The PDK used here is IHP SG13G2 with a modified .lib file: the timing, capacitance and power values were changed, while the .lef, .gds and wire RC files are unchanged. All results below are for the modified .lib, and differ from what the original PDK gives.

==> src/rtl/spi_mitm_controller.sv <==
// spi_mitm_controller
//   Bus-level SPI man-in-the-middle controller. Watches the slave selects,
//   runs the transaction FSM, shifts the real MISO/MOSI bits into
//   real_*_data and can substitute either line with a fake word supplied by
//   the MITM logic through the eval/eval_done handshake.
// Ports
//   sys_clk, rst_n                 system clock, async active-low reset
//   miso_in/mosi_in/sclk_in/ss_in  bus inputs from the pins
//   miso_out/mosi_out/sclk_out     bus outputs (passthrough unless substituted)
//   ss_out                         combinational copy of ss_in
//   mitm_start, active_ch          transaction start pulse, selected channel
//   eval, eval_done, mitm_done     segment handshake with the MITM logic
//   data_size, fake_*_data/select  parameters of the next segment
//   real_miso_data/real_mosi_data  last captured (or partial) segment
//   aborted, timed_out             one-cycle status pulses
module spi_mitm_controller #(
    parameter int MAX_DATA_SIZE  = 16,
    parameter int NUM_SS         = 2,
    parameter int SS_ACTIVE_LOW  = 1,
    parameter int CPOL           = 0,
    parameter int CPHA           = 0,
    parameter int TIMEOUT_CYCLES = 65535,
    localparam int DSW = $clog2(MAX_DATA_SIZE + 1),
    localparam int CHW = ($clog2(NUM_SS) > 0) ? $clog2(NUM_SS) : 1
) (
    input  logic                     sys_clk,
    input  logic                     rst_n,
    input  logic                     miso_in,
    input  logic                     mosi_in,
    input  logic                     sclk_in,
    input  logic [NUM_SS-1:0]        ss_in,
    output logic                     miso_out,
    output logic                     mosi_out,
    output logic                     sclk_out,
    output logic [NUM_SS-1:0]        ss_out,
    output logic                     mitm_start,
    output logic [CHW-1:0]           active_ch,
    output logic                     eval,
    output logic [MAX_DATA_SIZE-1:0] real_miso_data,
    output logic [MAX_DATA_SIZE-1:0] real_mosi_data,
    input  logic [DSW-1:0]           data_size,
    input  logic [MAX_DATA_SIZE-1:0] fake_miso_data,
    input  logic [MAX_DATA_SIZE-1:0] fake_mosi_data,
    input  logic                     fake_miso_select,
    input  logic                     fake_mosi_select,
    input  logic                     eval_done,
    input  logic                     mitm_done,
    output logic                     aborted,
    output logic                     timed_out
);

    localparam int TW = (TIMEOUT_CYCLES > 1) ? $clog2(TIMEOUT_CYCLES + 1) : 1;
    localparam logic [TW-1:0] TMO_LAST = TW'((TIMEOUT_CYCLES > 0) ? TIMEOUT_CYCLES - 1 : 0);
    localparam logic [NUM_SS-1:0] SS_IDLE = (SS_ACTIVE_LOW != 0) ? '1 : '0;
    localparam logic SCLK_IDLE = (CPOL != 0);

    typedef enum logic [2:0] {
        ST_IDLE,
        ST_EVAL_REQ,
        ST_EVAL_WAIT,
        ST_COMM,
        ST_DONE
    } state_t;

    state_t state;

    logic              sclk_s1, sclk_s2, sclk_s3;
    logic [NUM_SS-1:0] ss_s1, ss_s2, ss_s3;
    logic              miso_s1, miso_s2, mosi_s1, mosi_s2;

    // Synchronisers reset to the idle bus levels so no edge is seen after reset.
    always_ff @(posedge sys_clk or negedge rst_n) begin
        if (!rst_n) begin
            sclk_s1 <= SCLK_IDLE;
            sclk_s2 <= SCLK_IDLE;
            sclk_s3 <= SCLK_IDLE;
            ss_s1   <= SS_IDLE;
            ss_s2   <= SS_IDLE;
            ss_s3   <= SS_IDLE;
            miso_s1 <= 1'b0;
            miso_s2 <= 1'b0;
            mosi_s1 <= 1'b0;
            mosi_s2 <= 1'b0;
        end else begin
            sclk_s1 <= sclk_in;
            sclk_s2 <= sclk_s1;
            sclk_s3 <= sclk_s2;
            ss_s1   <= ss_in;
            ss_s2   <= ss_s1;
            ss_s3   <= ss_s2;
            miso_s1 <= miso_in;
            miso_s2 <= miso_s1;
            mosi_s1 <= mosi_in;
            mosi_s2 <= mosi_s1;
        end
    end

    logic sclk_rise, sclk_fall, lead_edge, trail_edge, sample_edge, drive_edge;
    logic [NUM_SS-1:0] ss_act, ss_act_d, ss_assert, ss_deassert;
    logic sel_deassert;

    assign sclk_rise    = sclk_s2 & ~sclk_s3;
    assign sclk_fall    = ~sclk_s2 & sclk_s3;
    assign lead_edge    = (CPOL != 0) ? sclk_fall : sclk_rise;
    assign trail_edge   = (CPOL != 0) ? sclk_rise : sclk_fall;
    assign sample_edge  = (CPHA != 0) ? trail_edge : lead_edge;
    assign drive_edge   = (CPHA != 0) ? lead_edge : trail_edge;
    assign ss_act       = (SS_ACTIVE_LOW != 0) ? ~ss_s2 : ss_s2;
    assign ss_act_d     = (SS_ACTIVE_LOW != 0) ? ~ss_s3 : ss_s3;
    assign ss_assert    = ss_act & ~ss_act_d;
    assign ss_deassert  = ~ss_act & ss_act_d;
    assign sel_deassert = ss_deassert[active_ch];

    logic [CHW-1:0] first_ch;
    logic           first_found;

    always_comb begin
        first_ch    = '0;
        first_found = 1'b0;
        for (int unsigned i = 0; i < NUM_SS; i++) begin
            if (ss_assert[i] && !first_found) begin
                first_ch    = CHW'(i);
                first_found = 1'b1;
            end
        end
    end

    logic [DSW-1:0] size_clamped, align_shift;

    assign size_clamped = (data_size > DSW'(MAX_DATA_SIZE)) ? DSW'(MAX_DATA_SIZE) : data_size;
    assign align_shift  = DSW'(MAX_DATA_SIZE) - size_clamped;

    logic [DSW-1:0]           size_q, bit_cnt, adv_left;
    logic                     drv_primed, sel_miso_q, sel_mosi_q;
    logic [MAX_DATA_SIZE-1:0] miso_sh, mosi_sh;
    logic [TW-1:0]            tmo_cnt;

    always_ff @(posedge sys_clk or negedge rst_n) begin
        if (!rst_n) begin
            state          <= ST_IDLE;
            mitm_start     <= 1'b0;
            eval           <= 1'b0;
            aborted        <= 1'b0;
            timed_out      <= 1'b0;
            active_ch      <= '0;
            real_miso_data <= '0;
            real_mosi_data <= '0;
            size_q         <= '0;
            bit_cnt        <= '0;
            adv_left       <= '0;
            drv_primed     <= 1'b0;
            sel_miso_q     <= 1'b0;
            sel_mosi_q     <= 1'b0;
            miso_sh        <= '0;
            mosi_sh        <= '0;
            tmo_cnt        <= '0;
        end else begin
            mitm_start <= 1'b0;
            eval       <= 1'b0;
            aborted    <= 1'b0;
            timed_out  <= 1'b0;
            case (state)
                ST_IDLE: begin
                    if (|ss_assert) begin
                        active_ch  <= first_ch;
                        mitm_start <= 1'b1;
                        state      <= ST_EVAL_REQ;
                    end
                end
                ST_EVAL_REQ: begin
                    if (sel_deassert) begin
                        aborted <= 1'b1;
                        state   <= ST_IDLE;
                    end else begin
                        eval  <= 1'b1;
                        state <= ST_EVAL_WAIT;
                    end
                end
                ST_EVAL_WAIT: begin
                    if (sel_deassert) begin
                        aborted <= 1'b1;
                        state   <= ST_IDLE;
                    end else if (eval_done) begin
                        if (mitm_done || size_clamped == '0) begin
                            state <= ST_DONE;
                        end else begin
                            size_q         <= size_clamped;
                            sel_miso_q     <= fake_miso_select;
                            sel_mosi_q     <= fake_mosi_select;
                            // Left-align so the segment MSB is always at the top bit.
                            miso_sh        <= fake_miso_data << align_shift;
                            mosi_sh        <= fake_mosi_data << align_shift;
                            adv_left       <= size_clamped - DSW'(1);
                            // CPHA=1: the first drive edge presents the MSB already shown.
                            drv_primed     <= (CPHA == 0);
                            bit_cnt        <= '0;
                            tmo_cnt        <= '0;
                            real_miso_data <= '0;
                            real_mosi_data <= '0;
                            state          <= ST_COMM;
                        end
                    end
                end
                ST_COMM: begin
                    if (sel_deassert) begin
                        aborted <= 1'b1;
                        state   <= ST_IDLE;
                    end else if (bit_cnt == size_q) begin
                        state <= ST_EVAL_REQ;
                    end else begin
                        if (sample_edge) begin
                            real_miso_data <= {real_miso_data[MAX_DATA_SIZE-2:0], miso_s2};
                            real_mosi_data <= {real_mosi_data[MAX_DATA_SIZE-2:0], mosi_s2};
                            bit_cnt        <= bit_cnt + DSW'(1);
                            tmo_cnt        <= '0;
                        end else if (TIMEOUT_CYCLES != 0 && tmo_cnt == TMO_LAST) begin
                            timed_out <= 1'b1;
                            state     <= ST_DONE;
                        end else begin
                            tmo_cnt <= tmo_cnt + TW'(1);
                        end
                        if (drive_edge) begin
                            if (!drv_primed) begin
                                drv_primed <= 1'b1;
                            end else if (adv_left != '0) begin
                                miso_sh  <= {miso_sh[MAX_DATA_SIZE-2:0], 1'b0};
                                mosi_sh  <= {mosi_sh[MAX_DATA_SIZE-2:0], 1'b0};
                                adv_left <= adv_left - DSW'(1);
                            end
                        end
                    end
                end
                ST_DONE: begin
                    if (sel_deassert) begin
                        state <= ST_IDLE;
                    end
                end
                default: state <= ST_IDLE;
            endcase
        end
    end

    assign miso_out = (state == ST_COMM && sel_miso_q) ? miso_sh[MAX_DATA_SIZE-1] : miso_in;
    assign mosi_out = (state == ST_COMM && sel_mosi_q) ? mosi_sh[MAX_DATA_SIZE-1] : mosi_in;
    assign sclk_out = sclk_in;
    assign ss_out   = ss_in;

endmodule

==> config.mk <==
export PLATFORM = ihp-sg13g2
export DESIGN_NAME = spi_mitm_controller
export DESIGN_NICKNAME = d
export VERILOG_FILES = /design/src/rtl/spi_mitm_controller.sv
export SDC_FILE = /design/constraint.sdc
export NUM_CORES = 1
export LEC_CHECK = 0
export ABC_CLOCK_PERIOD_IN_PS = 2900
export BUFFER_PORTS_ARGS = -buffer_cell sg13g2_buf_4
export CORE_UTILIZATION = 30
export DETAILED_ROUTE_END_ITERATION = 12
export LIB_FILES = /design/modified/sg13g2_stdcell_typ_1p20V_25C.lib
export PLACE_DENSITY = 0.52
export SYNTH_ARGS = -nofsm -noshare
export SYNTH_HDL_FRONTEND = slang
export SYNTH_SLANG_ARGS = --single-unit
==> constraint.sdc <==
create_clock -name sys_clk -period 2.9 [get_ports sys_clk]
set_clock_uncertainty 0.15 [all_clocks]
set_input_delay 0.29 -clock sys_clk [delete_from_list [all_inputs] [get_ports sys_clk]]
set_output_delay 0.29 -clock sys_clk [all_outputs]
set_load 0.02 [all_outputs]
==> ihp-sg13g2_excerpts/config.mk <==
# Excerpt of ihp-sg13g2/config.mk
# The design's config.mk overrides what is set with ?=.
export DONT_USE_CELLS += \
sg13g2_lgcp_1 \
sg13g2_sighold \
sg13g2_slgcp_1 \
sg13g2_dfrbp_2
export IO_PLACER_V ?= Metal2
export IO_PLACER_H ?= Metal3
export CORE_MARGIN ?= 17.5
export PLACE_DENSITY ?= 0.65
export MIN_ROUTING_LAYER    ?= Metal2
export MAX_ROUTING_LAYER    ?= Metal5
==> ihp-sg13g2_excerpts/tech.lef <==
# Excerpt of ihp-sg13g2/lef/sg13g2_tech.lef
LAYER Metal2
  TYPE ROUTING ;
  DIRECTION VERTICAL ;
  PITCH 0.48 ;
  WIDTH 0.20 ;
END Metal2
LAYER Metal3
  TYPE ROUTING ;
  DIRECTION HORIZONTAL ;
  PITCH 0.42 ;
  WIDTH 0.20 ;
END Metal3
LAYER Metal4
  TYPE ROUTING ;
  DIRECTION VERTICAL ;
  PITCH 0.48 ;
  WIDTH 0.20 ;
END Metal4
LAYER Metal5
  TYPE ROUTING ;
  DIRECTION HORIZONTAL ;
  PITCH 0.42 ;
  WIDTH 0.20 ;
END Metal5
# Excerpt of ihp-sg13g2/lef/sg13g2_stdcell.lef
SITE CoreSite
  CLASS CORE ;
  SIZE 0.48 BY 3.78 ;
END CoreSite
==> ihp-sg13g2_excerpts/setRC.tcl <==
# Excerpt of ihp-sg13g2/setRC.tcl
# kohm/um and pF/um, for estimates until the routed wires are extracted.
set_layer_rc -layer Metal2 -resistance 2.53519E-03 -capacitance 1.69121E-04
set_layer_rc -layer Metal3 -resistance 1.54329E-03 -capacitance 1.82832E-04
set_layer_rc -layer Metal4 -resistance 6.31424E-04 -capacitance 1.66454E-04
set_layer_rc -layer Metal5 -resistance 6.84051E-04 -capacitance 8.57431E-05
set_wire_rc -signal -resistance 2.07259E-03 -capacitance 1.73072E-04
set_wire_rc -clock -resistance 2.48603E-03 -capacitance 1.44812E-04
==> ihp-sg13g2_excerpts/modified/cells.lib <==
/* modified .lib: these are not the original PDK's values */
/* Excerpt of the modified library that the flow read. It holds, for a selection of cell families,
   the type with the most total area after synthesis of run 1. It also covers part of the worst
   setup path after layout of run 1. Delay tables are given for some arcs of that path, cut to the
   rows and columns near its slews and loads. Of an arc's conditions, only those that set its delay
   on the path are kept. The other tables are samples, cut to their first index points. Everything
   else is left out. */
/* /design/modified/sg13g2_stdcell_typ_1p20V_25C.lib (modified) */
library (sg13g2_stdcell_typ_1p20V_25C) {
  delay_model : table_lookup;
  capacitive_load_unit (1,pf);
  leakage_power_unit : "1pW";
  time_unit : "1ns";
  voltage_unit : "1V";
  input_threshold_pct_fall : 50;
  input_threshold_pct_rise : 50;
  nom_voltage : 1.2;
  output_threshold_pct_fall : 50;
  output_threshold_pct_rise : 50;
  slew_lower_threshold_pct_fall : 20;
  slew_lower_threshold_pct_rise : 20;
  slew_upper_threshold_pct_fall : 80;
  slew_upper_threshold_pct_rise : 80;
  power_lut_template (POWER_7x7ds1) {
    variable_1 : input_transition_time;
    variable_2 : total_output_net_capacitance;
  }
  lu_table_template (TIMING_DELAY_7x7ds1) {
    variable_1 : input_net_transition;
    variable_2 : total_output_net_capacitance;
  }
  power_lut_template (passive_POWER_7x1ds1) {
    variable_1 : input_transition_time;
  }
  cell (sg13g2_a221oi_1) {
    area : 14.5152;
    pin (Y) {
      direction : "output";
      function : "!((A1*A2)+(B1*B2)+C1)";
      max_capacitance : 0.3;
      timing () {
        related_pin : "C1";
        timing_sense : negative_unate;
        timing_type : combinational;
        when : "(!A1 * !A2 * B1 * !B2)";
        cell_rise (TIMING_DELAY_7x7ds1) {
          index_1 ("0.0186, 0.0966");
          index_2 ("0.001, 0.0234, 0.039");
          values ( \
            "0.079086, 0.296251, 0.444206", \
            "0.116003, 0.338234, 0.486837" \
          );
        }
      }
    }
    pin (A1) {
      direction : "input";
      capacitance : 0.00353019;
      rise_capacitance : 0.00350009;
      fall_capacitance : 0.0035603;
    }
    pin (A2) {
      direction : "input";
      capacitance : 0.00357294;
      rise_capacitance : 0.0036304;
      fall_capacitance : 0.00351549;
    }
    pin (B1) {
      direction : "input";
      capacitance : 0.00348019;
      rise_capacitance : 0.00347029;
      fall_capacitance : 0.00349009;
    }
    pin (B2) {
      direction : "input";
      capacitance : 0.0035945;
      rise_capacitance : 0.00367145;
      fall_capacitance : 0.00351757;
    }
    pin (C1) {
      direction : "input";
      capacitance : 0.00339852;
      rise_capacitance : 0.00349071;
      fall_capacitance : 0.00330633;
    }
  }
  cell (sg13g2_a22oi_1) {
    area : 10.8486;
    cell_leakage_power : 73.5985;
    pin (Y) {
      direction : "output";
      function : "!((A1*A2)+(B1*B2))";
      max_capacitance : 0.3;
    }
    pin (A1) {
      direction : "input";
      capacitance : 0.0036933;
      rise_capacitance : 0.00366588;
      fall_capacitance : 0.00372071;
    }
    pin (A2) {
      direction : "input";
      capacitance : 0.00368387;
      rise_capacitance : 0.003745;
      fall_capacitance : 0.00362275;
    }
    pin (B1) {
      direction : "input";
      capacitance : 0.00361507;
      rise_capacitance : 0.00377831;
      fall_capacitance : 0.00345183;
    }
    pin (B2) {
      direction : "input";
      capacitance : 0.00358831;
      rise_capacitance : 0.00366376;
      fall_capacitance : 0.00351288;
    }
  }
  cell (sg13g2_and2_1) {
    area : 9.072;
    cell_leakage_power : 81.1899;
    pin (X) {
      direction : "output";
      function : "(A*B)";
      max_capacitance : 0.3;
      timing () {
        related_pin : "A";
        timing_sense : positive_unate;
        timing_type : combinational;
        cell_rise (TIMING_DELAY_7x7ds1) {
          index_1 ("0.0186, 0.0966");
          index_2 ("0.001, 0.0234, 0.039");
          values ( \
            "0.101435, 0.206675, 0.273541", \
            "0.150685, 0.257415, 0.324164" \
          );
        }
      }
    }
    pin (A) {
      direction : "input";
      capacitance : 0.00282224;
      rise_capacitance : 0.00282425;
      fall_capacitance : 0.00282022;
    }
    pin (B) {
      direction : "input";
      capacitance : 0.00281509;
      rise_capacitance : 0.00287434;
      fall_capacitance : 0.00275584;
    }
  }
  cell (sg13g2_buf_1) {
    area : 7.2576;
    cell_leakage_power : 69.4997;
    pin (X) {
      direction : "output";
      function : "A";
      max_capacitance : 0.3;
      timing () {
        related_pin : "A";
        timing_sense : positive_unate;
        timing_type : combinational;
        cell_fall (TIMING_DELAY_7x7ds1) {
          index_1 ("0.0186, 0.0966, 0.174, 0.3294");
          index_2 ("0.001, 0.0234, 0.039, 0.0648");
          values ( \
            "0.061657, 0.126232, 0.167046, 0.234197", \
            "0.100013, 0.166299, 0.207189, 0.274394", \
            "0.123343, 0.191253, 0.232271, 0.299655", \
            "0.155288, 0.227669, 0.268576, 0.336035" \
          );
        }
      }
    }
    pin (A) {
      direction : "input";
      capacitance : 0.0024671;
      rise_capacitance : 0.00249908;
      fall_capacitance : 0.00243511;
    }
  }
  cell (sg13g2_buf_2) {
    area : 9.072;
    pin (X) {
      direction : "output";
      function : "A";
      max_capacitance : 0.6;
      timing () {
        related_pin : "A";
        timing_sense : positive_unate;
        timing_type : combinational;
        cell_rise (TIMING_DELAY_7x7ds1) {
          index_1 ("0.0186, 0.0966, 0.174, 0.3294");
          index_2 ("0.001, 0.0468");
          values ( \
            "0.0655999, 0.147656", \
            "0.109405, 0.192726", \
            "0.137748, 0.222802", \
            "0.178767, 0.268769" \
          );
        }
      }
    }
    pin (A) {
      direction : "input";
      capacitance : 0.00285499;
      rise_capacitance : 0.00290267;
      fall_capacitance : 0.00280732;
    }
  }
  cell (sg13g2_buf_8) {
    area : 23.5872;
    pin (X) {
      direction : "output";
      function : "A";
      max_capacitance : 2.4;
      timing () {
        related_pin : "A";
        timing_sense : positive_unate;
        timing_type : combinational;
        cell_rise (TIMING_DELAY_7x7ds1) {
          index_1 ("0.0966, 0.174, 0.3294");
          index_2 ("0.001, 0.1872");
          values ( \
            "0.109604, 0.196203", \
            "0.138383, 0.22728", \
            "0.179997, 0.274116" \
          );
        }
      }
    }
    pin (A) {
      direction : "input";
      capacitance : 0.0093367;
      rise_capacitance : 0.00949265;
      fall_capacitance : 0.00918076;
    }
  }
  cell (sg13g2_dfrbpq_1) {
    area : 48.9888;
    cell_leakage_power : 316.52;
    pin (Q) {
      direction : "output";
      function : "IQ";
      max_capacitance : 0.3;
      timing () {
        related_pin : "CLK";
        timing_sense : non_unate;
        timing_type : rising_edge;
        cell_fall (TIMING_DELAY_7x7ds1) {
          index_1 ("0.0186, 0.0966, 0.174");
          index_2 ("0.0234, 0.039, 0.0648");
          values ( \
            "0.278127, 0.324162, 0.400142", \
            "0.328314, 0.374532, 0.450472", \
            "0.361902, 0.408069, 0.483986" \
          );
        }
      }
    }
    pin (CLK) {
      direction : "input";
      capacitance : 0.00276968;
      rise_capacitance : 0.00296935;
      fall_capacitance : 0.00253673;
      internal_power () {
        rise_power (passive_POWER_7x1ds1) {
          index_1 ("0.0186, 0.0966");
          values ( \
            "0.00961072, 0.00927463" \
          );
        }
      }
    }
    pin (D) {
      direction : "input";
      capacitance : 0.00141962;
      rise_capacitance : 0.00140953;
      fall_capacitance : 0.00142972;
    }
    pin (RESET_B) {
      direction : "input";
      capacitance : 0.00508666;
      rise_capacitance : 0.00509659;
      fall_capacitance : 0.00507838;
    }
    ff (IQ,IQN) {
      clear : "RESET_B'";
      clocked_on : "CLK";
      next_state : "D";
    }
  }
  cell (sg13g2_inv_1) {
    area : 5.4432;
    cell_leakage_power : 23.3112;
    pin (Y) {
      direction : "output";
      function : "!(A)";
      max_capacitance : 0.3;
      timing () {
        related_pin : "A";
        timing_sense : negative_unate;
        timing_type : combinational;
        cell_rise (TIMING_DELAY_7x7ds1) {
          index_1 ("0.0186, 0.0966, 0.174");
          index_2 ("0.001, 0.0234, 0.039");
          values ( \
            "0.0296132, 0.122252, 0.184517", \
            "0.0573601, 0.183426, 0.248172", \
            "0.0712214, 0.231883, 0.304181" \
          );
        }
      }
    }
    pin (A) {
      direction : "input";
      capacitance : 0.00237998;
      rise_capacitance : 0.00242294;
      fall_capacitance : 0.00233704;
    }
  }
  cell (sg13g2_mux2_1) {
    area : 18.144;
    cell_leakage_power : 88.682;
    pin (X) {
      direction : "output";
      function : "(!S*A0)+(S*A1)";
      max_capacitance : 0.3;
      timing () {
        related_pin : "A0";
        timing_sense : positive_unate;
        timing_type : combinational;
        cell_rise (TIMING_DELAY_7x7ds1) {
          index_1 ("0.0186, 0.0966");
          index_2 ("0.001, 0.0234, 0.039");
          values ( \
            "0.0894269, 0.169364, 0.21961", \
            "0.129626, 0.209939, 0.260294" \
          );
        }
      }
      internal_power () {
        related_pin : "S";
        rise_power (POWER_7x7ds1) {
          index_1 ("0.0186, 0.0966, 0.174");
          index_2 ("0.001, 0.0234, 0.039");
          values ( \
            "0.00508299, 0.00529613, 0.00531153", \
            "0.00503184, 0.00523417, 0.00526687", \
            "0.00501437, 0.00517705, 0.00521154" \
          );
        }
      }
    }
    pin (A0) {
      direction : "input";
      capacitance : 0.00294738;
      rise_capacitance : 0.00299239;
      fall_capacitance : 0.00290236;
    }
    pin (A1) {
      direction : "input";
      capacitance : 0.00305769;
      rise_capacitance : 0.00310251;
      fall_capacitance : 0.00301286;
    }
    pin (S) {
      direction : "input";
      capacitance : 0.00535333;
      rise_capacitance : 0.00540239;
      fall_capacitance : 0.00530427;
    }
  }
  cell (sg13g2_nand3_1) {
    area : 9.072;
    cell_leakage_power : 32.2584;
    pin (Y) {
      direction : "output";
      function : "!(A*B*C)";
      max_capacitance : 0.3;
      timing () {
        related_pin : "C";
        timing_sense : negative_unate;
        timing_type : combinational;
        cell_fall (TIMING_DELAY_7x7ds1) {
          index_1 ("0.0186, 0.0966, 0.174");
          index_2 ("0.001, 0.0234");
          values ( \
            "0.0988714, 0.333047", \
            "0.143405, 0.38711", \
            "0.172808, 0.432817" \
          );
        }
      }
    }
    pin (A) {
      direction : "input";
      capacitance : 0.00293737;
      rise_capacitance : 0.00297405;
      fall_capacitance : 0.00290068;
    }
    pin (B) {
      direction : "input";
      capacitance : 0.00306968;
      rise_capacitance : 0.00317721;
      fall_capacitance : 0.00296215;
    }
    pin (C) {
      direction : "input";
      capacitance : 0.00303875;
      rise_capacitance : 0.00316226;
      fall_capacitance : 0.00291525;
    }
  }
  cell (sg13g2_nor2_1) {
    area : 7.2576;
    cell_leakage_power : 39.8033;
    pin (Y) {
      direction : "output";
      function : "!(A+B)";
      max_capacitance : 0.3;
      timing () {
        related_pin : "A";
        timing_sense : negative_unate;
        timing_type : combinational;
        cell_rise (TIMING_DELAY_7x7ds1) {
          index_1 ("0.0186, 0.0966, 0.174");
          index_2 ("0.001, 0.0234");
          values ( \
            "0.0817984, 0.337188", \
            "0.127941, 0.397878", \
            "0.153013, 0.450832" \
          );
        }
      }
    }
    pin (A) {
      direction : "input";
      capacitance : 0.00352719;
      rise_capacitance : 0.00349413;
      fall_capacitance : 0.00356025;
    }
    pin (B) {
      direction : "input";
      capacitance : 0.00338611;
      rise_capacitance : 0.00347161;
      fall_capacitance : 0.00330059;
    }
  }
  cell (sg13g2_o21ai_1) {
    area : 9.072;
    cell_leakage_power : 83.5824;
    pin (Y) {
      direction : "output";
      function : "!((A1+A2)*B1)";
      max_capacitance : 0.3;
      timing () {
        related_pin : "B1";
        timing_sense : negative_unate;
        timing_type : combinational;
        when : "(!A1 * A2)";
        cell_rise (TIMING_DELAY_7x7ds1) {
          index_1 ("0.0186, 0.0966, 0.174");
          index_2 ("0.001, 0.0234, 0.039");
          values ( \
            "0.0458698, 0.18176, 0.273264", \
            "0.087486, 0.257698, 0.351192", \
            "0.109397, 0.321037, 0.422189" \
          );
        }
      }
      internal_power () {
        related_pin : "B1";
        rise_power (POWER_7x7ds1) {
          index_1 ("0.0186, 0.0966");
          index_2 ("0.001, 0.0234");
          values ( \
            "0.000897593, 0.00116979", \
            "0.000816306, 0.00104469" \
          );
        }
      }
    }
    pin (A1) {
      direction : "input";
      capacitance : 0.00293325;
      rise_capacitance : 0.00301384;
      fall_capacitance : 0.00285266;
    }
    pin (A2) {
      direction : "input";
      capacitance : 0.00290632;
      rise_capacitance : 0.00306896;
      fall_capacitance : 0.00274368;
    }
    pin (B1) {
      direction : "input";
      capacitance : 0.00279238;
      rise_capacitance : 0.00287067;
      fall_capacitance : 0.00271409;
    }
  }
  cell (sg13g2_or2_1) {
    area : 9.072;
    cell_leakage_power : 82.7244;
    pin (X) {
      direction : "output";
      function : "(A+B)";
      max_capacitance : 0.3;
      timing () {
        related_pin : "A";
        timing_sense : positive_unate;
        timing_type : combinational;
        cell_rise (TIMING_DELAY_7x7ds1) {
          index_1 ("0.0186, 0.0966");
          index_2 ("0.001, 0.0234, 0.039");
          values ( \
            "0.0597487, 0.129681, 0.17572", \
            "0.0991422, 0.16963, 0.215725" \
          );
        }
      }
    }
    pin (A) {
      direction : "input";
      capacitance : 0.00227125;
      rise_capacitance : 0.00226256;
      fall_capacitance : 0.00227993;
    }
    pin (B) {
      direction : "input";
      capacitance : 0.00211335;
      rise_capacitance : 0.00216104;
      fall_capacitance : 0.00206565;
    }
  }
  cell (sg13g2_xnor2_1) {
    area : 14.5152;
    cell_leakage_power : 91.5405;
    pin (Y) {
      direction : "output";
      function : "!(A^B)";
      max_capacitance : 0.3;
      timing () {
        related_pin : "A";
        timing_sense : non_unate;
        timing_type : combinational;
        cell_rise (TIMING_DELAY_7x7ds1) {
          index_1 ("0.0186, 0.0966");
          index_2 ("0.001, 0.0234, 0.039");
          values ( \
            "0.0707149, 0.24234, 0.359251", \
            "0.106519, 0.284158, 0.401543" \
          );
        }
      }
    }
    pin (A) {
      direction : "input";
      capacitance : 0.00624019;
      rise_capacitance : 0.00627703;
      fall_capacitance : 0.00620335;
    }
    pin (B) {
      direction : "input";
      capacitance : 0.00564802;
      rise_capacitance : 0.00567167;
      fall_capacitance : 0.00562438;
    }
  }
}
Results with the modified .lib:
# ---- Use of the excerpt's cells after synthesis of run 1
# cell n area_um2
set synth_cell_usage {}
lappend synth_cell_usage {dfrbpq_1 119 5829.7}
lappend synth_cell_usage {o21ai_1 127 1152.1}
lappend synth_cell_usage {mux2_1 60 1088.6}
lappend synth_cell_usage {a22oi_1 62 672.6}
lappend synth_cell_usage {nand3_1 51 462.7}
lappend synth_cell_usage {inv_1 60 326.6}
lappend synth_cell_usage {buf_1 37 268.5}
lappend synth_cell_usage {nor2_1 29 210.5}
lappend synth_cell_usage {buf_2 22 199.6}
lappend synth_cell_usage {a221oi_1 13 188.7}
lappend synth_cell_usage {and2_1 20 181.4}
lappend synth_cell_usage {or2_1 16 145.2}
lappend synth_cell_usage {xnor2_1 8 116.1}
lappend synth_cell_usage {buf_8 1 23.6}
lappend synth_cell_usage {{types not in the excerpt (21)} 198 2099.3}
lappend synth_cell_usage {{all cells} 823 12965.2}

# ---- Worst setup path after layout of run 1, arc by arc
# With extracted wires. A load is pins plus wire; the timer also models wire resistance, so a delay can differ from the table's value at that load.
dict set report layout_launch {
  path_kind {flip-flop to flip-flop}
  launch_clock_arrival_ns 0.4495
}
# cell arc edges wire_delay_in_ns in_slew_ns load_pF arc_delay_ns t_out_ns
set layout_arcs {}
lappend layout_arcs {dfrbpq_1 CLK->Q rise->fall 0.0000 0.0285 0.0255 0.2904 0.7399}
lappend layout_arcs {nand2b_1 A_N->Y fall->fall 0.0003 0.1115 0.0110 0.2456 0.9858}
lappend layout_arcs {buf_1 A->X fall->fall 0.0001 0.1434 0.0085 0.1367 1.1227}
lappend layout_arcs {a221oi_1 C1->Y fall->rise 0.0001 0.0453 0.0034 0.1150 1.2378}
lappend layout_arcs {buf_2 A->X rise->rise 0.0000 0.1572 0.0222 0.1706 1.4084}
lappend layout_arcs {nand2_1 A->Y rise->fall 0.0005 0.0688 0.0028 0.0924 1.5013}
lappend layout_arcs {buf_1 A->X fall->fall 0.0000 0.0661 0.0316 0.1719 1.6732}
lappend layout_arcs {a21oi_1 B1->Y fall->rise 0.0004 0.1214 0.0189 0.2527 1.9263}
lappend layout_arcs {buf_8 A->X rise->rise 0.0003 0.2448 0.0440 0.1780 2.1046}
lappend layout_arcs {buf_2 A->X rise->rise 0.0016 0.0508 0.0062 0.0931 2.1993}
lappend layout_arcs {buf_1 A->X rise->rise 0.0000 0.0303 0.0320 0.1688 2.3681}
lappend layout_arcs {buf_1 A->X rise->rise 0.0002 0.1594 0.0036 0.1257 2.4941}
lappend layout_arcs {nand3_1 C->Y rise->fall 0.0000 0.0350 0.0037 0.1372 2.6313}
lappend layout_arcs {o21ai_1 B1->Y fall->rise 0.0000 0.1303 0.0032 0.1156 2.7469}
dict set report layout_capture {
  t_arrival_ns 2.7470
  t_required_ns 3.0094
  slack_ns 0.2624
}

Results with the modified .lib:
==> metrics.csv, run 1 <==
metric,value,unit
status,"complete, but fails checks",
failing checks,fanout limit,
"Clk Latency, worst-skew pair",450,ps
gr usage total,6.798,%
Clock Sinks,119,
die height,242.9,um
hold violation total from the final report,0,
core footprint,42330,sq um
Initial Util,30.64,%
vias,6650,
grt ovf,0,
"Reg clk slew, reported paths",30,ps
Placer Congestion,0.5249,
placed wire-length estimate,23.34,mm
final worst slack,262.4,ps
Synth cell types,35,
top cell type's share of synthesized area,44.96,%
antenna cells,0,
Setup crit start kind,flop,
RSZ-0062 raised after global routing,no,
Synth area leaders,"dfrbpq_1, o21ai_1, mux2_1",
worst-path fanout max,8,
Syn Nets,871,
Slew HR,71.71,%
number of CTS-inserted buffers,49,
DIE WIDTH,242.9,um
Final Non-Filler Cells,1048,
Syn Std Cell Area,12970,sq um
vias in the first global route,7019,
CP Capture Type,flop,
max_cap viols,0,
Yosys warnings,1,
share of layout cells above drive strength 1,17.46,%
drt via density,6.345,
final setup vio count,0,
Max Clk Rate,0.3791,GHz
Hold WS,43.18,ps
total power,6.314,mW
Tap Count,0,
cell area after layout,16450,sq um
Gate Count Post-Synth,823,
Worst EP required,3010,ps
# port buffers,89,
pin count of the biggest net entering global routing,17,
setup TNS,0,ps
crit-path max cell delay,290,ps
crit-path most repeated cell,buf_1,
# IOs,90,
CTS tree,built,
Filler cells,2698,
flop and latch count out of synthesis,119,
final core utilization,38.88,%
1st-iter DRT viols,309,
die area,59000,sq um
Synth-to-Final Area Change,26.89,%
CP max-delay cell,dfrbpq_1,
multi-input logic area,6156,sq um
clock buffer depth,3,
synthesized area per cell,15.76,sq um
Root Driver,buf_8,
R2R Setup Slk,260,ps
P_leak,908.9,nW
first-pass GRT wire length,46.55,mm
number of placement rows,54,
H-tree Lvls,5,
detailed-route wire length per cell,28.63,um
"Seq/Total Area, Yosys",44.96,%
Worst-Margin Slew,709.4,ps
"antenna viol nets, final",0,
critical path arrival,2750,ps
crit path cell chain,nand2b_1 -> buf_1 -> a221oi_1 -> buf_2 -> nand2_1 -> buf_1 -> a21oi_1 -> buf_8 -> buf_2 -> buf_1 -> buf_1 -> nand3_1 -> o21ai_1,
maximum VDD drop,6.777,mV
DRT Pass-1 Iters,4,
final net count,1089,
"Slew Viols, Final",0,
Final min period,2638,ps
WS Path Type,flop to flop,
Seq. cell area,5830,sq um
drt total wl,30.01,mm
initial antenna violation count,0,
PwrDens,383.7,nW/um^2
pre-CTS WS,83.90,ps
final routed DRC violation total,0,
DP Area,14650,sq um
max-fanout violation count,1,
share of the clock period used by the worst path,90.95,%
Post-Place Cells,974,
Yosys top cell by area,dfrbpq_1,
hold crit path type,primary input to flop,
==> logic make-up (layout without fill, tap and decap cells) <==
| family | count (synthesis) | after routing | share of synthesized area (%) |
|---|---|---|---|
| flip-flops | 119 | 119 | 44.96 |
| AO/OA/AOI/OAI | 259 | 259 | 19.90 |
| buffers and inverters | 132 | 357 | 7.599 |
| XOR/XNOR | 8 | 8 | 0.8956 |
| multiplexers | 63 | 63 | 9.278 |
| AND/OR/NAND/NOR | 242 | 242 | 17.37 |
==> worst paths after layout <==
kind                                        start                  to  cells after the start
worst max-delay path                     state[2]  real_miso_data[10]                     13
worst max register to register           state[2]  real_miso_data[10]                     13
worst min-delay path            fake_mosi_data[0]          mosi_sh[0]                      3
worst min register to register           ss_s1[1]            ss_s2[1]                      0
min in group asynchronous                   rst_n          tmo_cnt[6]                      2
max in group asynchronous                   rst_n  real_miso_data[12]                      5
==> layer usage <==
layer   GRT usage (%)  part of all wire [%]  routed length (um)
Metal5              0                     0                   0
Metal4              0                   1.6                 479
Metal3          12.39                    51               15260
Metal2          14.98                    48               14270
==> final cells by class <==
| type | instances | share of cell area [%] |
|---|---|---|
| multi-input combinational | 572 | 37.41 |
| timing repair buffer | 238 | 15.48 |
| clock buffer | 58 | 9.637 |
| inverter | 61 | 2.040 |
| sequential | 119 | 35.43 |
==> critical path, delay by kind of cell (launching register included) <==
family                 cells  cell delay [ps]
AOI/OAI and AO/OA          3              480
buffers and inverters      7             1050
DFF                        1              290
and+or+nand+nor            3              480
==> registers in the layout (all words and copies together), names as in the netlist, 2 cells and up <==
register        cells
miso_sh            16
real_miso_data     16
state               3
ss_s2               2
size_q              5
real_mosi_data     16
adv_left            5
mosi_sh            16
tmo_cnt            16
ss_s1               2
ss_s3               2
bit_cnt             5
==> synthesized netlist by cell type <==
master and count:
o21ai_1 127, dfrbpq_1 119, a22oi_1 62, inv_1 60, mux2_1 60, nand3_1 51, a21oi_1 44, buf_1 37
nand2_1 32, nor2_1 29, nand2b_1 23, buf_2 22, and2_1 20, nor3_1 18, or2_1 16, a221oi_1 13
a21o_1 12, buf_4 11, nor2b_1 11, or3_1 10, nand4_1 8, xnor2_1 8, and4_1 5, and3_1 4
nand3b_1 4, mux4_1 3, nand2_2 2, nor2_2 2, nor3_2 2, nor4_2 2, or4_1 2, a21oi_2 1
buf_8 1, inv_2 1, nor4_1 1
==> power breakdown <==
group / total [mW] / switching (mW) / internal, mW
registers: 2.72 / 0.221 / 2.50
logic: 1.55 / 0.977 / 0.573
clock network: 2.04 / 0.665 / 1.37
total: 6.31 / 1.86 / 4.45
==> placed cells by master (no fill, tap or decap), types with 10 or more instances in the layout <==
cell,synthesis,layout
a21oi_1,44,44
nor2b_1,11,11
nand3_1,51,51
a21o_1,12,12
o21ai_1,127,127
buf_2,22,29
buf_16,0,16
mux2_1,60,60
or3_1,10,10
inv_1,60,59
and2_1,20,20
nor3_1,18,18
or2_1,16,16
a221oi_1,13,13
dfrbpq_1,119,119
nand2_1,32,32
buf_8,1,37
buf_4,11,89
nand2b_1,23,23
buf_1,37,117
nor2_1,29,28
a22oi_1,62,62
==> timing repair <==
item,4_1_cts,5_1_grt
endpoints found under the hold margin,8,0
setup endpoints to repair,2,36
gates cloned,0,0
pin swaps,2,5
resized for setup,0,5
setup buffers,3,5
hold buffers,8,0
(Power assumes the default switching activity.)
==> run 2, diff against run 1 <==
Settings changed: GPL_TIMING_DRIVEN from default to 0, PLACE_DENSITY 0.52 to 0.58.
Results with the modified .lib:
==> metrics.csv, run 2 (synthesized netlist as in run 1, its figures left out) <==
metric,value,unit,change
status,"complete, but fails checks",,
failing checks,fanout limit,,
Placer Congestion,0.5281,,+0.61%
DRT Pass-1 Iters,4,,unchanged
die area,59000,sq um,unchanged
grt ovf,0,,unchanged
crit path cell chain,buf_4 -> buf_2 -> buf_1 -> buf_2 -> buf_1 -> buf_1 -> buf_1 -> or2_1 -> o21ai_1 -> mux2_1 -> a221oi_1 -> nor3_1 -> a22oi_1,,
crit-path max cell delay,410,ps,+120 ps
PwrDens,386.7,nW/um^2,+0.78%
core footprint,42330,sq um,unchanged
max-fanout violation count,1,,unchanged
pin count of the biggest net entering global routing,17,,unchanged
CP max-delay cell,a221oi_1,,
Clock Sinks,119,,unchanged
cell internal power dissipation,4.488,mW,+0.86%
cell area after layout,16670,sq um,+1.3%
# port buffers,86,,-3.4%
CP Capture Type,flop,,
Root Driver,buf_8,,
DP Area,14770,sq um,+0.83%
"Slew Viols, Final",0,,unchanged
Synth-to-Final Area Change,28.57,%,
clock buffer depth,3,,unchanged
vias,6957,,+4.6%
number of placement rows,54,,unchanged
Gate power share,26.1,%,+1.5 points
Clk network pwr share,31.8,%,-0.5 points
critical path's top delay family,buffers and inverters,,
hold violation total from the final report,0,,unchanged
die height,242.9,um,unchanged
grt Metal3 use,13.74,%,+1.4 points
Filler cells,2663,,-1.3%
Worst-Margin Slew,711.3,ps,+1.979 ps
busiest layer in global routing,Metal2,,
number of CTS-inserted buffers,49,,unchanged
antenna cells,0,,unchanged
# IOs,90,,unchanged
detailed-route wire length per cell,31.80,um,+11%
net switching power,1.959,mW,+5.1%
GR Util Metal4,0.1778,%,+0.18 points
vias in the first global route,7332,,+4.5%
"antenna viol nets, final",0,,unchanged
max_cap viols,0,,unchanged
crit-path most repeated cell,buf_1,,
placed wire-length estimate,26.21,mm,+12%
H-tree Lvls,5,,unchanged
Metal2 usage in global routing,16.98,%,+2.0 points
WP buf/inv,7,,unchanged
Tap Count,0,,unchanged
Post-Place Cells,986,,+1.2%
first-pass GRT wire length,51.36,mm,+10%
"commonest non-fill, non-tap cell in the layout",o21ai_1,,
CTS tree,built,,
Slew HR,71.63,%,-0.079 points
final net count,1103,,+1.3%
sequential share of power,42.1,%,-1.0 points
1st-iter DRT viols,483,,+56%
Max Clk Rate,0.3688,GHz,-2.7%
most frequent cells in the layout,"o21ai_1, dfrbpq_1, buf_1",,
Setup crit start kind,primary input,,
Sw Share,30.38,%,+0.87 points
WS Path Type,primary input to flop,,
drt total wl,33.77,mm,+13%
initial antenna violation count,0,,unchanged
final routed DRC violation total,0,,unchanged
Initial Util,30.64,%,unchanged
drt via density,6.551,,+3.2%
DIE WIDTH,242.9,um,unchanged
Final Non-Filler Cells,1062,,+1.3%
share of layout cells above drive strength 1,19.77,%,+2.3 points
"Reg clk slew, reported paths",30,ps,about the same
critical path arrival,2830,ps,+80 ps
share of the clock period used by the worst path,93.50,%,+2.6 points
final setup vio count,0,,unchanged
gr usage total,7.660,%,+0.86 points
Final min period,2712,ps,+73.98 ps
P_leak,908.2,nW,about the same
RSZ-0062 raised after global routing,no,,
worst-path fanout max,8,,unchanged
maximum VDD drop,10.93,mV,+61%
"Clk Latency, worst-skew pair",460,ps,about the same
hold crit path type,primary input to flop,,
Worst EP required,3020,ps,about the same
==> run 2: power by group through the flow <==
stage	clock, mW	combinational (mW)	sequential [mW]
final	2.05	1.68	2.71
after global placement	0	1.50	2.72
after global routing	2.17	1.87	2.77
after detailed placement	0	1.61	2.72
after floorplan	0	0.840	2.76
after CTS	2.07	1.66	2.71
==> run 2: metrics by stage <==
stage | util (%) | hold slack [ps] | setup TNS (ps) | worst slack [ps] | power, mW
floorplan | - | 96.34 | 0 | 537.4 | 3.597
global placement | 33.59 | 97.48 | 0 | 26.77 | 4.223
detailed placement | 34.91 | 97.25 | -28490 | -549.2 | 4.331
CTS | 39.22 | 14.88 | 0 | 19.51 | 6.442
global route | 39.39 | 46.57 | 0 | 6.455 | 6.799
finish | 39.39 | 37.60 | 0 | 188.5 | 6.448
==> run 2: routing by layer <==
metal | wire [um] | vias up
Metal2 | 15290 | 3225
Metal3 | 17030 | 220
Metal5 | 0 | -
Metal4 | 1448 | 0
Metal1 | - | 3512
==> run 2: timing repair <==
action,CTS,global route
hold buffers,7,0
pin swaps,5,10
setup buffers,12,2
setup endpoints to repair,82,73
hold endpoints to repair,7,0
gates resized for setup,12,17
==> run 2: final timing paths <==
check	startpoint	to	slack, ps	cells past startpoint
setup / recovery	data_size[1]	miso_sh[15]	190	13
hold / removal	fake_mosi_data[0]	mosi_sh[0]	40	3
setup reg to reg	state[0]	real_miso_data[15]	240	15
hold reg to reg	miso_s1	miso_s2	110	0
max in group asynchronous	rst_n	adv_left[0]	1260	6
min in group asynchronous	rst_n	mosi_sh[12]	400	3
==> run 2: cell type report <==
type	count	area (sq um)	area share (%)
Sequential cell	119	5831	34.98
Inverter	61	339.3	2.035
Buffer	71	656.8	3.939
Clock buffer	58	1586	9.511
Multi-Input combinational cell	572	6178	37.06
Timing Repair Buffer	181	2081	12.48
==> run 2: worst register-to-register path: stages (launching register included) <==
cell and delay, ps:
dfrbpq_1 240, buf_2 100, buf_4 140, nor3_2 100
a221oi_1 210, buf_2 150, nand2_1 100, buf_2 120
buf_2 150, a21oi_2 100, buf_4 140, buf_4 150
buf_4 150, buf_2 160, nand3_1 180, o21ai_1 120
==> run 3, diff against run 2 <==
Settings changed: CAP_MARGIN from default to 5, CTS_BUF_LIST from default to sg13g2_buf_16.
Results with the modified .lib:
==> metrics.csv, run 3 (synthesized netlist as in run 1, its figures left out) <==
metric,value,unit,change
status,"complete, but fails checks",,
failing checks,fanout limit,,
# port buffers,86,,unchanged
final net count,1101,,-0.18%
Worst-Margin Slew,706.0,ps,-5.336 ps
final routed DRC violation total,0,,unchanged
cell area after layout,17340,sq um,+4.0%
drt total wl,33.97,mm,+0.59%
vias in the first global route,7311,,-0.29%
"antenna viol nets, final",0,,unchanged
Setup crit start kind,flop,,
hold crit path type,primary input to flop,,
CTS tree,built,,
vias,6990,,+0.47%
max-fanout violation count,1,,unchanged
Post-Place Cells,986,,unchanged
H-tree Lvls,5,,unchanged
number of placement rows,54,,unchanged
first-pass GRT wire length,51.82,mm,+0.88%
antenna cells,0,,unchanged
maximum VDD drop,8.247,mV,-25%
WHS Path Cells,2,,-1
Final Non-Filler Cells,1060,,-0.19%
PwrDens,416.1,nW/um^2,+7.6%
FF-to-FF path depth,15,,unchanged
drt via density,6.594,,+0.66%
Clock Sinks,119,,unchanged
RR Endpoint,real_mosi_data[6],,
Root Driver,buf_16,,
share of the clock period used by the worst path,94.12,%,+0.61 points
final setup vio count,0,,unchanged
core footprint,42330,sq um,unchanged
"commonest non-fill, non-tap cell in the layout",o21ai_1,,
most frequent cells in the layout,"o21ai_1, dfrbpq_1, buf_1",,
worst-path fanout max,8,,unchanged
Slew HR,71.84,%,+0.21 points
Tap Count,0,,unchanged
Hold Path End,sel_mosi_q,,
clock buffer depth,3,,unchanged
Metal3 WL,17.02,mm,about the same
CP Capture Type,output pin,,
DP Area,14770,sq um,unchanged
"Slew Viols, Final",0,,unchanged
Placer Congestion,0.5281,,unchanged
Reg-to-Reg Start,state[0],,
Max Clk Rate,0.3664,GHz,-0.65%
RSZ-0062 raised after global routing,no,,
P_leak,898.8,nW,-1.0%
Initial Util,30.64,%,unchanged
hold violation total from the final report,0,,unchanged
Worst EP required,2460,ps,-560 ps
pre-CTS WS,-549.2,ps,unchanged
gr usage total,7.719,%,+0.059 points
# IOs,90,,unchanged
share of layout cells above drive strength 1,19.25,%,-0.53 points
DIE WIDTH,242.9,um,unchanged
final worst slack,170.6,ps,-17.81 ps
die height,242.9,um,unchanged
initial antenna violation count,0,,unchanged
placed wire-length estimate,26.21,mm,unchanged
critical path arrival,2290,ps,-540 ps
final core utilization,40.96,%,+1.6 points
R2R Setup Slk,190,ps,-50 ps
1st-iter DRT viols,446,,-7.7%
"Reg clk slew, reported paths",20,ps,about the same
"Clk Latency, worst-skew pair",360,ps,-100 ps
DRT Metal2 WL,15.49,mm,+1.3%
WS Path Type,flop to output pin,,
grt ovf,0,,unchanged
pin count of the biggest net entering global routing,17,,unchanged
die area,59000,sq um,unchanged
Final min period,2729,ps,+17.81 ps
number of CTS-inserted buffers,49,,unchanged
detailed-route wire length per cell,32.04,um,+0.78%
Hold Startpoint,fake_mosi_select,,
max_cap viols,0,,unchanged
DRT Pass-1 Iters,5,,+1
Synth-to-Final Area Change,33.69,%,
DR WL Metal4,1.455,mm,+0.48%
-- run 3: changes by cell type in the layout (fill, tap and decap cells not counted), sizes merged --
cell         change
inv              +9
buf             -10
dlygate4sd3      -1
-- run 3: worst max path at each step --
stage,start,to
global placement,data_size[4],miso_sh[15]
detailed placement,data_size[4],real_miso_data[10]
floorplan,active_ch,tmo_cnt[15]
CTS,state[0],real_miso_data[10]
finish,state[0],miso_out
global route,state[0],mosi_out
-- run 3: power breakdown --
part	internal [mW]	switching, mW
logic	0.605	1.07
registers	2.51	0.214
clock network	1.98	0.833
total	5.09	2.12
-- run 3: repair_timing --
item,4_1_cts,5_1_grt
hold endpoints to repair,5,1
setup buffers,11,3
setup endpoints to repair,83,72
pin swaps,5,9
hold buffers,5,1
resized for setup,13,17
-- run 3: area by class of cell --
type / instances / area (sq um)
Fill cell: 2613 / 24990
Multi-Input combinational cell: 572 / 6193
Sequential cell: 119 / 5831
Timing Repair Buffer: 179 / 2054
Buffer: 71 / 651.4
Clock inverter: 9 / 48.99
Inverter: 61 / 335.7
Clock buffer: 49 / 2223
-- run 3: layer usage --
layer   global-route usage, %  share of wire [%]  vias up
Metal5                      0                  0        -
Metal4                0.08148                4.3        0
Metal3                  13.74                 50      219
Metal2                  17.33                 46     3256
Metal1                      -                  -     3515
-- run 3: per-stage QoR --
stage | total power [mW] | hold slack (ps) | TNS [ps]
6_report | 7.214 | 36.44 | 0
2_1_floorplan | 3.597 | 96.34 | 0
4_1_cts | 7.211 | 7.415 | 0
3_3_place_gp | 4.223 | 97.48 | 0
5_1_grt | 7.568 | 27.03 | 0
3_5_place_dp | 4.331 | 97.25 | -28490
-- run 3: critical path, cell delays in order (launching register included) --
cell and delay [ps]:
dfrbpq_1 230, buf_2 100, buf_4 130, inv_2 90, nor2_2 190, buf_2 150, buf_4 150, buf_2 150
buf_4 180, nand2_2 120, o21ai_1 230, buf_4 200
